==> config.mk <==
export PLATFORM = ihp-sg13g2
export DESIGN_NAME = conv_window_addr_gen_flat
export DESIGN_NICKNAME = d
export VERILOG_FILES = /design/src/rtl/conv_window_addr_gen_pkg.sv /design/src/rtl/conv_window_addr_gen_if.sv /design/src/rtl/conv_window_addr_gen_axis_counter.sv /design/src/rtl/conv_window_addr_gen.sv /design/src/flat_wrapper.sv
export SDC_FILE = /design/constraint.sdc
export NUM_CORES = 1
export LEC_CHECK = 0
export BUFFER_PORTS_ARGS = -buffer_cell sg13g2_buf_4
export CORE_MARGIN = 17
export CORE_UTILIZATION = 35
export DETAILED_ROUTE_END_ITERATION = 7
export PLACE_DENSITY = 0.52
export SETUP_SLACK_MARGIN = 0.05
export SKIP_CTS_REPAIR_TIMING = 1
export SLEW_MARGIN = 15
export SYNTH_ARGS = -nofsm -noshare
export SYNTH_HDL_FRONTEND = slang
export SYNTH_SLANG_ARGS = --single-unit
==> constraint.sdc <==
create_clock -name CLK -period 1.8 [get_ports CLK]
set_input_delay 0.27 -clock CLK [delete_from_list [all_inputs] [get_ports CLK]]
set_output_delay 0.27 -clock CLK [all_outputs]
set_load 0.005 [all_outputs]
==> src/rtl/conv_window_addr_gen_pkg.sv <==
// Shared definitions for the convolution window address generator:
// FSM state encoding and a constant-safe ceil(log2) helper.
package conv_pkg;

  typedef enum logic [1:0] {
    ST_IDLE = 2'b00,
    ST_RUN  = 2'b01,
    ST_DONE = 2'b10
  } conv_state_e;

  // Never returns less than 1, so a single-value range still gets a 1-bit counter.
  function automatic int clog2(input int n);
    int r;
    r = 1;
    for (int i = 0; i < 31; i++) begin
      if ((1 << r) < n) r = r + 1;
    end
    return r;
  endfunction

endpackage

==> src/rtl/conv_window_addr_gen_if.sv <==
// Address beat stream from the window sequencer to the pixel RAM / MAC array.
interface conv_window_addr_gen_if #(
  parameter int ADDR_W = 4,
  parameter int TAP_W  = 4
);

  // A beat transfers on a rising clock edge where addr_valid and addr_ready are both
  // high; once raised, addr_valid and the payload hold steady until that transfer.
  logic              addr_valid;
  logic              addr_ready;
  logic [ADDR_W-1:0] addr;
  logic [TAP_W-1:0]  tap_idx;
  logic              win_first;
  logic              win_last;
  logic              addr_pad;

  modport master (
    output addr_valid, addr, tap_idx, win_first, win_last, addr_pad,
    input  addr_ready
  );

  modport slave (
    input  addr_valid, addr, tap_idx, win_first, win_last, addr_pad,
    output addr_ready
  );

endinterface

==> src/rtl/conv_window_addr_gen_axis_counter.sv <==
// Wrapping 0..MAX-1 counter; wrap flags the enabled step that returns to 0 so
// counters can be chained innermost to outermost.
module conv_axis_counter #(
  parameter int MAX = 4,
  parameter int W   = 2
) (
  input  logic         CLK,
  input  logic         RESET,
  input  logic         en,
  input  logic         clr,
  output logic [W-1:0] q,
  output logic         wrap
);

  logic [W-1:0] q_q;
  logic [W-1:0] q_d;
  logic         at_max;

  assign at_max = (q_q == W'(MAX - 1));

  always_comb begin
    q_d = q_q;
    if (clr) begin
      q_d = '0;
    end else if (en) begin
      q_d = at_max ? '0 : q_q + W'(1);
    end
  end

  always_ff @(posedge CLK or posedge RESET) begin
    if (RESET) begin
      q_q <= '0;
    end else begin
      q_q <= q_d;
    end
  end

  assign q    = q_q;
  assign wrap = en & at_max;

endmodule

==> src/rtl/conv_window_addr_gen.sv <==
// Sliding KxK window pixel-address sequencer. Optional WIN_PAD_EN macro selects a
// "same"-size scan with K/2 zero padding; otherwise only fully in-image windows are walked.
module conv_window_addr_gen
  import conv_pkg::*;
#(
  parameter int IMG_W  = 4,
  parameter int IMG_H  = 4,
  parameter int K      = 3,
  parameter int STRIDE = 1
) (
  input  logic                    CLK,
  input  logic                    RESET,
  input  logic                    start,
  conv_window_addr_gen_if.master  bus,
  output logic                    busy,
  output logic                    done,
  output conv_state_e             state_dbg
);

  localparam int ADDR_W = clog2(IMG_W * IMG_H);
  localparam int TAP_W  = clog2(K * K);
`ifdef WIN_PAD_EN
  localparam int PAD    = K / 2;
  localparam int NWC    = (IMG_W + STRIDE - 1) / STRIDE;
  localparam int NWR    = (IMG_H + STRIDE - 1) / STRIDE;
  localparam int CW     = ADDR_W + 2;
`else
  localparam int PAD    = 0;
  localparam int NWC    = (IMG_W - K) / STRIDE + 1;
  localparam int NWR    = (IMG_H - K) / STRIDE + 1;
  localparam int CW     = ADDR_W + 1;
`endif
  localparam int TC_W   = clog2(K);
  localparam int WC_W   = clog2(NWC);
  localparam int WR_W   = clog2(NWR);

  conv_state_e       state_q, state_d;
  logic              valid_q, valid_d;
  logic [ADDR_W-1:0] addr_q, addr_d;
  logic [TAP_W-1:0]  tap_q, tap_d;
  logic              first_q, first_d;
  logic              last_q, last_d;
  logic              pad_q, pad_d;
  logic              frame_last_q, frame_last_d;
  logic              busy_q, busy_d;
  logic              done_q, done_d;

  logic              adv;
  logic              cnt_clr;
  logic [TC_W-1:0]   tc, tr;
  logic [WC_W-1:0]   wc;
  logic [WR_W-1:0]   wr;
  logic              tc_wrap, tr_wrap, wc_wrap, wr_wrap;

  logic [CW-1:0]     row_c, col_c, lin_c;
  logic [ADDR_W-1:0] nx_addr;
  logic [TAP_W-1:0]  nx_tap;
  logic              nx_first, nx_last, nx_pad;

  // Counters always hold the coordinates of the next beat to be loaded into the
  // output registers; they advance exactly when a beat is loaded.
  assign adv = ((state_q == ST_IDLE) && start) ||
               ((state_q == ST_RUN) && valid_q && bus.addr_ready && !frame_last_q);
  assign cnt_clr = (state_q == ST_DONE);

  conv_axis_counter #(.MAX(K),   .W(TC_W)) u_tc (
    .CLK(CLK), .RESET(RESET), .en(adv),     .clr(cnt_clr), .q(tc), .wrap(tc_wrap)
  );
  conv_axis_counter #(.MAX(K),   .W(TC_W)) u_tr (
    .CLK(CLK), .RESET(RESET), .en(tc_wrap), .clr(cnt_clr), .q(tr), .wrap(tr_wrap)
  );
  conv_axis_counter #(.MAX(NWC), .W(WC_W)) u_wc (
    .CLK(CLK), .RESET(RESET), .en(tr_wrap), .clr(cnt_clr), .q(wc), .wrap(wc_wrap)
  );
  conv_axis_counter #(.MAX(NWR), .W(WR_W)) u_wr (
    .CLK(CLK), .RESET(RESET), .en(wc_wrap), .clr(cnt_clr), .q(wr), .wrap(wr_wrap)
  );

  always_comb begin
    row_c = CW'(wr) * CW'(STRIDE) + CW'(tr) - CW'(PAD);
    col_c = CW'(wc) * CW'(STRIDE) + CW'(tc) - CW'(PAD);
    lin_c = row_c * CW'(IMG_W) + col_c;
`ifdef WIN_PAD_EN
    // A negative coordinate wraps to a huge unsigned value, so one compare per axis
    // catches both the leading and the trailing border.
    nx_pad = (row_c >= CW'(IMG_H)) | (col_c >= CW'(IMG_W));
`else
    nx_pad = 1'b0;
`endif
    nx_addr  = nx_pad ? '0 : ADDR_W'(lin_c);
    nx_tap   = TAP_W'(tr) * TAP_W'(K) + TAP_W'(tc);
    nx_first = (tr == '0) && (tc == '0);
    nx_last  = (tr == TC_W'(K - 1)) && (tc == TC_W'(K - 1));
  end

  always_comb begin
    state_d      = state_q;
    valid_d      = valid_q;
    addr_d       = addr_q;
    tap_d        = tap_q;
    first_d      = first_q;
    last_d       = last_q;
    pad_d        = pad_q;
    frame_last_d = frame_last_q;
    busy_d       = busy_q;
    done_d       = 1'b0;

    case (state_q)
      ST_IDLE: begin
        if (start) begin
          state_d = ST_RUN;
          valid_d = 1'b1;
          busy_d  = 1'b1;
        end
      end
      ST_RUN: begin
        if (valid_q && bus.addr_ready && frame_last_q) begin
          state_d = ST_DONE;
          valid_d = 1'b0;
          busy_d  = 1'b0;
          done_d  = 1'b1;
          addr_d  = '0;
          tap_d   = '0;
          first_d = 1'b0;
          last_d  = 1'b0;
          pad_d   = 1'b0;
          frame_last_d = 1'b0;
        end
      end
      ST_DONE: begin
        state_d = ST_IDLE;
      end
      default: begin
        state_d = ST_IDLE;
        valid_d = 1'b0;
        busy_d  = 1'b0;
      end
    endcase

    // The full carry chain fires only on the step that loads the frame's final beat.
    if (adv) begin
      addr_d       = nx_addr;
      tap_d        = nx_tap;
      first_d      = nx_first;
      last_d       = nx_last;
      pad_d        = nx_pad;
      frame_last_d = wr_wrap;
    end
  end

  always_ff @(posedge CLK or posedge RESET) begin
    if (RESET) begin
      state_q      <= ST_IDLE;
      valid_q      <= 1'b0;
      addr_q       <= '0;
      tap_q        <= '0;
      first_q      <= 1'b0;
      last_q       <= 1'b0;
      pad_q        <= 1'b0;
      frame_last_q <= 1'b0;
      busy_q       <= 1'b0;
      done_q       <= 1'b0;
    end else begin
      state_q      <= state_d;
      valid_q      <= valid_d;
      addr_q       <= addr_d;
      tap_q        <= tap_d;
      first_q      <= first_d;
      last_q       <= last_d;
      pad_q        <= pad_d;
      frame_last_q <= frame_last_d;
      busy_q       <= busy_d;
      done_q       <= done_d;
    end
  end

  assign bus.addr_valid = valid_q;
  assign bus.addr       = addr_q;
  assign bus.tap_idx    = tap_q;
  assign bus.win_first  = first_q;
  assign bus.win_last   = last_q;
  assign bus.addr_pad   = pad_q;
  assign busy           = busy_q;
  assign done           = done_q;
  assign state_dbg      = state_q;

endmodule

==> src/flat_wrapper.sv <==
// flat-port wrapper written by rule: the top's interface ports become plain ports
module conv_window_addr_gen_flat import conv_pkg::*;
#(
  parameter int IMG_W  = 4,
  parameter int IMG_H  = 4,
  parameter int K      = 3,
  parameter int STRIDE = 1
)
  (CLK, RESET, start, busy, done, state_dbg, bus_addr_valid, bus_addr, bus_tap_idx, bus_win_first, bus_win_last, bus_addr_pad, bus_addr_ready);
  conv_window_addr_gen_if #(.ADDR_W((clog2(4 * 4))), .TAP_W((clog2(9)))) bus_i ();
  input  logic CLK;
  input  logic RESET;
  input  logic start;
  output logic busy;
  output logic done;
  output conv_state_e state_dbg;
  output wire logic [$bits(bus_i.addr_valid)-1:0] bus_addr_valid;
  output wire logic [$bits(bus_i.addr)-1:0] bus_addr;
  output wire logic [$bits(bus_i.tap_idx)-1:0] bus_tap_idx;
  output wire logic [$bits(bus_i.win_first)-1:0] bus_win_first;
  output wire logic [$bits(bus_i.win_last)-1:0] bus_win_last;
  output wire logic [$bits(bus_i.addr_pad)-1:0] bus_addr_pad;
  input wire logic [$bits(bus_i.addr_ready)-1:0] bus_addr_ready;
  assign bus_addr_valid = bus_i.addr_valid;
  assign bus_addr = bus_i.addr;
  assign bus_tap_idx = bus_i.tap_idx;
  assign bus_win_first = bus_i.win_first;
  assign bus_win_last = bus_i.win_last;
  assign bus_addr_pad = bus_i.addr_pad;
  assign bus_i.addr_ready = bus_addr_ready;
  conv_window_addr_gen #(.IMG_W(IMG_W), .IMG_H(IMG_H), .K(K), .STRIDE(STRIDE)) u_core (.CLK(CLK), .RESET(RESET), .start(start), .bus(bus_i), .busy(busy), .done(done), .state_dbg(state_dbg));
endmodule
==> out/qor.csv, run 1 <==
stage,metric,value,unit
routing,drt_drc_violations_left,0,
cts,ctsRootBufferMaster,buf_4,
power_and_ir_drop,vdd_ir_drop_max,4160,uV
cells_and_area,n_fill_cell,341,
power_and_ir_drop,p_leak,202,nW
power_and_ir_drop,totalPowerFinal,1.74,mW
setup_path,rrSetupSlack,490,ps
synthesis,yosysSeqAreaShare,51.3,%
routing,wirelength,3390,um
routing,first_pass_iters,4,
global_route,grt_max_degree,9,
die,initial_core_util,37.1,%
die,num_rows,19,
timing,max-slew-margin-rel,86.2,%
timing,timing.final.crit_share,72.9,%
cells_and_area,fin_nets,153,
power_and_ir_drop,powerDensity,738,nW/um2
synthesis,yosys_warnings,1,
global_route,first_global_vias,1003,
cts,clk_latency,190,ps
timing,worst_pin_slew,347,ps
die,fp.dieH,110,um
setup_path,cp-start-kind,flop,
placed_design,gp_congestion,0.455,
setup_path,crit_type,reg -> reg,
timing,fin_crit,1310,ps
setup_path,worst-path-buf-inv,0,
setup_path,worstPathRequired,1850,ps
cts,cts_inserted_buffers,5,
global_route,grt_pass1_wl,5720,um
timing,hold_ws,286,ps
job,drv_cap,0,
synthesis,syn_area,2010,um2
die,die_x,110,um
routing,wl_per_cell,22.6,um
setup_path,worst_path_max_delay_cell,o21ai_1,
setup_path,endpoint_kind,flop,
timing,drv_slew,0,
setup_path,crit_family,compound AO/OA/AOI/OAI gates,
synthesis,syn_avg_cell_area,16.3,um2
synthesis,ys_ff_latch,21,
cts,clock_sink_count,21,
die,ios,20,
synthesis,synth_area_leaders,"dfrbpq_1, o21ai_1, nand2_1, xnor2_1, mux2_1",
cells_and_area,synthToLayoutAreaGrowth,17.8,%
timing,drv_fanout,0,
cells_and_area,drive_above_1_share,16.7,%
outcome,status,"finished, final reports clean",
routing,drt-metal2-wl,1770,um
global_route,gr-total-overflow,0,
timing,totalNegativeSetupSlack,0,ps
placed_design,place_area,2280,um2
die,taps,0,
setup_path,path_common_cell,o21ai_1,
cts,cts_tree,done,
cells_and_area,mostFrequentLayoutCells,"buf_4, dfrbpq_1, o21ai_1, nand2_1",
routing,via_per_inst,5.89,
routing,vias,884,
cts,cts_buffer_depth,2,
cts,path_clk_slew,40,ps
cells_and_area,layout_commonest_cell,buf_4,
die,core,5410,um2
setup_path,cp_max_fo,8,
hold_path,min_path_type,reg -> reg,
timing,hold_violations,0,
synthesis,syn_inst,123,
global_route,grt_usage,4.28,%
routing,dr_wl_metal4,44,um
setup_path,cpPeakStageDelay,350,ps
routing,antenna_left,0,
global_route,antenna_found_initial,0,
synthesis,synth.largest_area_cell,dfrbpq_1,
timing,timing.fmax,762,MHz
synthesis,synth_top_area_share,51.3,%
timing,skew,5.43,ps
setup_path,crit_arrival,1360,ps
timing,rsz0062_at_grt,no,
synthesis,yosysUniqueCellTypes,22,
synthesis,syn_nets,127,
placed_design,io_buffer_count,18,
placed_design,dp_hpwl,2630,um
cts,htreeDepth,2,
placed_design,dp_slack,437,ps
setup_path,cp_cell_sequence,"nand3_1, o21ai_1, nand2b_2, o21ai_1",
cells_and_area,diodes,0,
timing,worst_slack,487,ps
routing,route.metal3.wl,1570,um
timing,setup_viol,0,
routing,drt-initial-drc-count,44,
cells_and_area,fin_area,2360,um2
die,dieArea,12000,um2
## cell usage after synthesis, drive strengths merged
master and count:
nand2 17, mux2 5, nor2 4, and3 1
xnor2 7, nor2b 6, dfrbpq 21, nand3 5
a221oi 1, tielo 1, buf 8, a21oi 6
o21ai 17, a21o 2, nand2b 5, nand3b 4
or3 1, nand4 2, nor3 4, inv 6
## per-stage QoR
stage	utilization, %	cells
after floorplan	-	123
after global placement	42.0	142
after detailed placement	42.0	142
after CTS	43.7	150
after global routing	43.7	150
final	43.7	150
## sequential cells by signal, summed over array words and instances (netlist names), 2 cells and up
signal and flops:
u_core.bus.tap_idx 4, u_core.u_tc.q 2, u_core.bus.addr 4, u_core.u_tr.q 2
u_core.state_dbg 2
## kinds of logic (layout without fill, tap and decap cells)
logic type / count (synthesis) / count (layout) / synth area share [%]
other cells: 1 / 1 / 0.362
xor+xnor: 7 / 7 / 5.06
mux: 5 / 5 / 4.61
buf+inv: 14 / 41 / 4.52
compound gates: 26 / 26 / 12.4
simple gates: 49 / 49 / 21.8
flops: 21 / 21 / 51.3
## worst register-to-register path, delay by kind of cell, from the launching register on
kind / cells / stage delay, ps
simple gates: 2 / 430
compound gates: 2 / 500
flops: 1 / 260
## final timing paths
| check | startpoint | cells after the start | to |
|---|---|---|---|
| worst max-delay path | u_core.bus.addr_valid$_DFFE_PP0P_ | 4 | u_core.bus.addr[0]$_DFFE_PP0P_ |
| worst min-delay path | u_core.bus.tap_idx[2]$_DFFE_PP0P_ | 2 | u_core.bus.tap_idx[2]$_DFFE_PP0P_ |
| worst max register to register | u_core.bus.addr_valid$_DFFE_PP0P_ | 4 | u_core.bus.addr[0]$_DFFE_PP0P_ |
| worst min register to register | u_core.bus.tap_idx[2]$_DFFE_PP0P_ | 2 | u_core.bus.tap_idx[2]$_DFFE_PP0P_ |
| max in group asynchronous | RESET | 3 | u_core.bus.addr[0]$_DFFE_PP0P_ |
| min in group asynchronous | RESET | 2 | u_core.u_tr.q[0]$_DFFE_PP0P_ |
## power breakdown
| part | internal [mW] | switching, mW |
|---|---|---|
| registers | 0.860 | 0.0782 |
| logic | 0.312 | 0.280 |
| clock network | 0.107 | 0.106 |
## area by class of cell
type | instances | area, um2 | area share [%]
sequential | 21 | 1030 | 43.5
timing repair buffer | 27 | 327 | 13.8
multi-input combinational | 87 | 880 | 37.2
clock inverter | 3 | 16.3 | 0.691
inverter | 6 | 32.7 | 1.38
tie | 1 | 7.26 | 0.307
clock buffer | 5 | 72.6 | 3.07
## routing by layer
metal   global-route usage [%]  share of wire, %
Metal5                       0                 0
Metal4                       0               1.3
Metal3                    7.46                46
Metal2                    9.95                52
Note: power is estimated with default switching activity, not from simulation.
==> inputs of run 2 (changes only) <==
PLACE_DENSITY = 0.54   (was 0.52)
clock period = 1.1 ns   (was 1.8 ns; I/O delays follow)
==> out/qor.csv, run 2 (synthesized netlist as in run 1, its figures left out) <==
stage,metric,value,unit,change
global_route,grt_pass1_wl,5630,um,-1.5%
setup_path,worstPathRequired,1180,ps,-670 ps
cts,clock_sink_count,21,,unchanged
cells_and_area,mostFrequentLayoutCells,"buf_4, dfrbpq_1, o21ai_1, nand2_1, buf_1",,
global_route,grt_max_degree,9,,unchanged
power_and_ir_drop,totalPowerFinal,2.90,mW,+66%
setup_path,r2r_cells,5,,+1
placed_design,place_area,2320,um2,+1.9%
hold_path,min_path_type,in -> reg,,
timing,drv_slew,0,,unchanged
cts,cts_tree,done,,
routing,via_per_inst,5.62,,-4.7%
cts,path_clk_slew,40,ps,about the same
setup_path,worst-path-buf-inv,1,,+1
die,taps,0,,unchanged
placed_design,gp_congestion,0.489,,+7.4%
cts,clk_latency,190,ps,about the same
timing,timing.final.crit_share,89.0,%,+16 points
routing,drt-initial-drc-count,31,,-30%
setup_path,r2r-end,u_core.u_tr.q[1]$_DFFE_PP0P_,,
hold_path,worstHoldEndpoint,u_core.state_dbg[0]$_DFFE_PP0P_,,
timing,worst_slack,121,ps,-366 ps
power_and_ir_drop,vdd_ir_drop_max,5350,uV,+29%
die,num_rows,19,,unchanged
placed_design,io_buffer_count,18,,unchanged
routing,dr_wl_metal4,26,um,-41%
power_and_ir_drop,power.switching,0.764,mW,+64%
routing,first_pass_iters,4,,unchanged
setup_path,crit_arrival,1060,ps,-300 ps
global_route,antenna_found_initial,0,,unchanged
setup_path,crit_type,reg -> reg,,
routing,antenna_left,0,,unchanged
setup_path,endpoint_kind,flop,,
routing,wl_per_cell,21.9,um,-3.0%
cells_and_area,fin_nets,160,,+4.6%
cts,cts_inserted_buffers,5,,unchanged
setup_path,worst_path_max_delay_cell,dfrbpq_2,,
cts,ctsRootBufferMaster,buf_4,,
power_and_ir_drop,switching_share,26.3,%,-0.30 points
global_route,first_global_vias,923,,-8.0%
routing,vias,882,,-0.23%
routing,drt-metal2-wl,1760,um,-0.96%
die,die_x,110,um,unchanged
routing,drt_drc_violations_left,0,,unchanged
job,drv_cap,0,,unchanged
die,fp.dieH,110,um,unchanged
timing,max-slew-margin-rel,90.3,%,+4.1 points
timing,rsz0062_at_grt,no,,
power_and_ir_drop,p_int,2.14,mW,+67%
cells_and_area,synthToLayoutAreaGrowth,21.2,%,
global_route,grt_usage,4.29,%,+0.0085 points
setup_path,cpPeakStageDelay,210,ps,-140 ps
power_and_ir_drop,combPwrFrac,35.4,%,+1.5 points
timing,totalNegativeSetupSlack,0,ps,unchanged
die,core,5410,um2,unchanged
placed_design,dp_slack,67.0,ps,-370 ps
placed_design,dp_hpwl,2660,um,+1.5%
setup_path,cp_max_fo,6,,-2
routing,top_layer_used,Metal4,,
cells_and_area,layout_commonest_cell,buf_4,,
outcome,status,"finished, final reports clean",,
die,ios,20,,unchanged
timing,fin_crit,979,ps,-334 ps
cells_and_area,fin_area,2430,um2,+2.8%
cts,htreeDepth,2,,unchanged
setup_path,cp_cell_sequence,"nand2b_1, o21ai_1, buf_2, nand3b_1, mux2_1",,
hold_path,worst_hold_startpoint,start,,
timing,timing.fmax,1020,MHz,+34%
setup_path,crit_family,simple AND/OR/NAND/NOR gates,,
timing,drv_fanout,0,,unchanged
timing,skew,4.60,ps,-0.827 ps
timing,hold_violations,0,,unchanged
setup_path,cp-start-kind,flop,,
routing,wirelength,3450,um,+1.6%
setup_path,r2r-start,u_core.state_dbg[0]$_DFFE_PP0P_,,
cells_and_area,diodes,0,,unchanged
cells_and_area,n_fill_cell,352,,+3.2%
power_and_ir_drop,p_leak,196,nW,-2.9%
die,dieArea,12000,um2,unchanged
timing,worst_pin_slew,243,ps,-104 ps
die,initial_core_util,37.1,%,unchanged
timing,setup_viol,0,,unchanged
power_and_ir_drop,powerDensity,1190,nW/um2,+62%
setup_path,rrSetupSlack,120,ps,-370 ps
power_and_ir_drop,clkPwrFrac,12.0,%,-0.2 points
cts,cts_buffer_depth,2,,unchanged
hold_path,min_path_cells,3,,+1
power_and_ir_drop,p_seq_share,52.6,%,-1.2 points
global_route,gr-total-overflow,0,,unchanged
cells_and_area,drive_above_1_share,19.7,%,+3.1 points
routing,route.metal3.wl,1660,um,+5.6%
## run 2: cell types whose count changed in the layout (fill, tap and decap cells not counted), sizes merged
cell / before / now
buf: 32 / 39
## run 2: area by class of cell
| cell class | count | area (um2) | area share (%) |
|---|---|---|---|
| inverter | 6 | 32.7 | 1.34 |
| sequential | 21 | 1030 | 42.5 |
| tie | 1 | 7.26 | 0.299 |
| clock inverter | 3 | 16.3 | 0.672 |
| multi-input combinational | 87 | 880 | 36.2 |
| timing repair buffer | 34 | 390 | 16.0 |
| clock buffer | 5 | 72.6 | 2.99 |
## run 2: power groups by stage
stage / clock network [mW] / registers [mW] / logic (mW)
final: 0.347 / 1.53 / 1.03
after global routing: 0.393 / 1.56 / 1.15
after CTS: 0.360 / 1.53 / 1.02
after detailed placement: 0 / 1.54 / 1.02
after global placement: 0 / 1.54 / 1.02
after floorplan: 0 / 1.51 / 0.659
## run 2: through the flow
stage / hold slack (ps) / std cells / utilization [%]
global placement: 275 / 147 / 42.8
global route: 214 / 157 / 44.9
detailed placement: 278 / 147 / 42.8
floorplan: 270 / 123 / -
finish: 221 / 157 / 44.9
CTS: 213 / 155 / 44.5
## run 2: worst max-delay path by stage
stage	slack, ps	startpoint	cells after the start	endpoint
2_1_floorplan	30	u_core.state_dbg[0]$_DFFE_PP0P_	4	u_core.u_tr.q[1]$_DFFE_PP0P_
3_3_place_gp	60	bus_addr_ready	5	u_core.u_tr.q[1]$_DFFE_PP0P_
3_5_place_dp	70	bus_addr_ready	5	u_core.u_tr.q[1]$_DFFE_PP0P_
4_1_cts	70	u_core.state_dbg[0]$_DFFE_PP0P_	4	u_core.u_tr.q[1]$_DFFE_PP0P_
5_1_grt	60	u_core.state_dbg[0]$_DFFE_PP0P_	5	u_core.u_tr.q[1]$_DFFE_PP0P_
6_report	120	u_core.state_dbg[0]$_DFFE_PP0P_	5	u_core.u_tr.q[1]$_DFFE_PP0P_
## run 2: worst min-delay path, cell delays in order
cell and delay, ps:
buf_4 60, nand2b_1 80, a21oi_1 70
## run 2: per-layer routing
metal / vias to the layer above / GRT usage (%)
Metal5: - / 0
Metal4: 0 / 0
Metal3: 6 / 7.43
Metal2: 382 / 10.0
Metal1: 494 / -
==> inputs of run 3 (changes only) <==
PLACE_DENSITY = 0.53   (was 0.54)
SYNTH_HIERARCHICAL = 1   (was not set)
clock period = 1.2 ns   (was 1.1 ns; I/O delays follow)
==> out/qor.csv, run 3 <==
stage,metric,value,unit,change
cells_and_area,fin_nets,167,,+4.4%
cells_and_area,layout_commonest_cell,buf_4,,
synthesis,synth_area_leaders,"dfrbpq_1, nand2_1, o21ai_1, xnor2_1, inv_1",,
placed_design,io_buffer_count,18,,unchanged
timing,timing.final.crit_share,104,%,+15 points
setup_path,rrSetupSlack,-50,ps,-170 ps
global_route,antenna_found_initial,0,,unchanged
die,core,5340,um2,-1.3%
setup_path,endpoint_kind,flop,,
routing,via_per_inst,5.40,,-3.8%
synthesis,synth.most_common_cell,dfrbpq_1,,
routing,wirelength,3350,um,-2.8%
setup_path,worst_path_max_delay_cell,dfrbpq_2,,
synthesis,synth_common_cells,"dfrbpq_1, nand2_1, o21ai_1",,
cts,clock_sink_count,21,,unchanged
die,ios,20,,unchanged
cts,clk_latency,190,ps,about the same
setup_path,crit_type,reg -> reg,,
synthesis,synth_flop_cell,dfrbpq_1,,
power_and_ir_drop,vdd_ir_drop_max,7630,uV,+42%
synthesis,synth_top_area_share,52.5,%,+1.2 points
routing,first_pass_iters,4,,unchanged
synthesis,syn_area,1960,um2,-2.3%
synthesis,syn_nets,126,,-0.79%
outcome,violations,negative setup slack,,
power_and_ir_drop,p_seq_share,57.6,%,+5.0 points
synthesis,syn_inst,122,,-0.81%
power_and_ir_drop,p_int,1.83,mW,-15%
power_and_ir_drop,power.switching,0.632,mW,-17%
placed_design,gp_congestion,0.466,,-4.6%
synthesis,synth.largest_area_cell,dfrbpq_1,,
timing,drv_fanout,0,,unchanged
setup_path,r2r_cells,12,,+7
routing,vias,886,,+0.45%
global_route,grt_pass1_wl,5420,um,-3.7%
timing,skew,7.81,ps,+3.21 ps
setup_path,cp_cell_sequence,"nand3_1, o21ai_1, nand2b_2, inv_8, nand2_2, nor2_2, nand2_2, nor2_2, and2_1, and2_1, inv_1, o21ai_1",,
synthesis,ys_ff_latch,21,,unchanged
hold_path,min_path_type,in -> async,,
cells_and_area,synthToLayoutAreaGrowth,25.9,%,
routing,route.metal3.wl,1570,um,-5.4%
global_route,grt_max_degree,9,,unchanged
routing,drt_drc_violations_left,0,,unchanged
synthesis,yosysSeqAreaShare,52.5,%,+1.2 points
die,taps,0,,unchanged
routing,drt-initial-drc-count,14,,-55%
die,dieArea,11900,um2,-1.6%
cts,cts_buffer_depth,2,,unchanged
routing,antenna_left,0,,unchanged
setup_path,crit_arrival,1320,ps,+260 ps
synthesis,yosys_warnings,8,,+7
cts,ctsRootBufferMaster,buf_4,,
power_and_ir_drop,switching_share,25.7,%,-0.60 points
global_route,grt_usage,4.26,%,-0.030 points
timing,max-slew-margin-rel,85.7,%,-4.6 points
routing,wl_per_cell,20.4,um,-7.0%
setup_path,cpPeakStageDelay,190,ps,-20 ps
power_and_ir_drop,totalPowerFinal,2.46,mW,-15%
timing,drv_slew,0,,unchanged
cts,cts_inserted_buffers,5,,unchanged
die,num_rows,19,,unchanged
synthesis,yosysUniqueCellTypes,24,,+9.1%
setup_path,cp-start-kind,flop,,
power_and_ir_drop,clkPwrFrac,13.1,%,+1.1 points
synthesis,syn_avg_cell_area,16.1,um2,-1.5%
cells_and_area,drive_above_1_share,26.8,%,+7.1 points
global_route,gr-total-overflow,0,,unchanged
setup_path,cp_max_fo,2,,-4
cells_and_area,diodes,0,,unchanged
routing,drt-metal2-wl,1770,um,+0.80%
global_route,first_global_vias,908,,-1.6%
die,initial_core_util,36.7,%,-0.37 points
die,die_x,109,um,-0.78%
timing,setup_viol,2,,+2
timing,timing.fmax,801,MHz,-22%
routing,dr_wl_metal4,5,um,-81%
die,fp.dieH,109,um,-0.78%
job,drv_cap,0,,unchanged
power_and_ir_drop,p_leak,193,nW,-1.4%
timing,hold_violations,0,,unchanged
timing,fin_crit,1250,ps,+271 ps
cts,path_clk_slew,50,ps,about the same
outcome,status,"complete, but fails checks",,
power_and_ir_drop,powerDensity,996,nW/um2,-17%
cts,cts_tree,done,,
power_and_ir_drop,combPwrFrac,29.2,%,-6.2 points
timing,totalNegativeSetupSlack,-59.7,ps,-59.7 ps
cells_and_area,mostFrequentLayoutCells,"buf_4, dfrbpq_1, buf_1",,
placed_design,dp_hpwl,2610,um,-2.0%
setup_path,worstPathRequired,1270,ps,+90 ps
timing,rsz0062_at_grt,yes,,
cts,htreeDepth,2,,unchanged
timing,worst_slack,-49.1,ps,-171 ps
timing,worst_pin_slew,359,ps,+117 ps
## run 3: changes by cell type in the layout (fill, tap and decap cells not counted), moves of 4 or more
| cell | before | now |
|---|---|---|
| a21oi_1 | 6 | 2 |
| a21oi_2 | 0 | 4 |
| buf_1 | 12 | 18 |
| inv_1 | 9 | 14 |
| mux2_1 | 4 | 0 |
| nand3b_1 | 4 | 0 |
| nor2_2 | 0 | 4 |
## run 3: cell type report
type | count | area, um2
Fill cell | 331 | 2870
Sequential cell | 21 | 1030
Multi-Input combinational cell | 83 | 829
Timing Repair Buffer | 39 | 434
Inverter | 12 | 78.0
Clock buffer | 5 | 72.6
Clock inverter | 3 | 16.3
Tie cell | 1 | 7.26
## run 3: path summary, 6_finish.rpt
| path | from | end |
|---|---|---|
| worst max-delay path | u_core/busy$_DFFE_PP0P_ | u_core/frame_last_q$_DFFE_PP0P_ |
| worst min-delay path | RESET | u_core/u_wc/q$_DFFE_PP0P_ |
| worst max register to register | u_core/busy$_DFFE_PP0P_ | u_core/frame_last_q$_DFFE_PP0P_ |
| worst min register to register | u_core/bus.tap_idx[0]$_DFFE_PP0P_ | u_core/bus.tap_idx[0]$_DFFE_PP0P_ |
| max in group asynchronous | RESET | u_core/state_dbg[1]$_DFFE_PP0P_ |
| min in group CLK | start | u_core/busy$_DFFE_PP0P_ |
## run 3: through the flow
step / utilization (%) / worst slack (ps) / std cells / hold WS [ps] / cell area [um2]
CTS: 45.9 / -55.8 / 162 / 187 / 2450
floorplan: - / -146 / 122 / 270 / 2000
global route: 46.2 / -177 / 164 / 186 / 2470
detailed placement: 44.2 / -108 / 154 / 278 / 2360
finish: 46.2 / -49.1 / 164 / 191 / 2470
global placement: 44.2 / -73.4 / 154 / 275 / 2360
## run 3: cells by family after synthesis
logic type      after synthesis  synth area share (%)
other cells                   1                 0.370
simple gates                 50                  22.3
flops                        21                  52.5
buf+inv                      17                  5.64
compound gates               24                  12.6
xor+xnor                      9                  6.66
## run 3: power groups by stage
stage	combinational [mW]	sequential (mW)	clock [mW]
floorplan	0.438	1.40	0
global placement	0.706	1.43	0
detailed placement	0.720	1.44	0
CTS	0.722	1.43	0.337
global route	0.797	1.45	0.364
finish	0.719	1.42	0.323
## run 3: critical path: cells and delay by family, from the launching register on
family | cells | cell delay [ps]
and+or+nand+nor | 8 | 680
DFF | 1 | 190
AOI/OAI and AO/OA | 2 | 180
buffers and inverters | 2 | 70
## run 3: routing by layer
layer / track usage [%] / share of wire (%) / vias up
Metal5: 0 / 0 / -
Metal4: 0 / 0.15 / 0
Metal3: 7.34 / 47 / 2
Metal2: 10.0 / 53 / 394
Metal1: - / - / 490
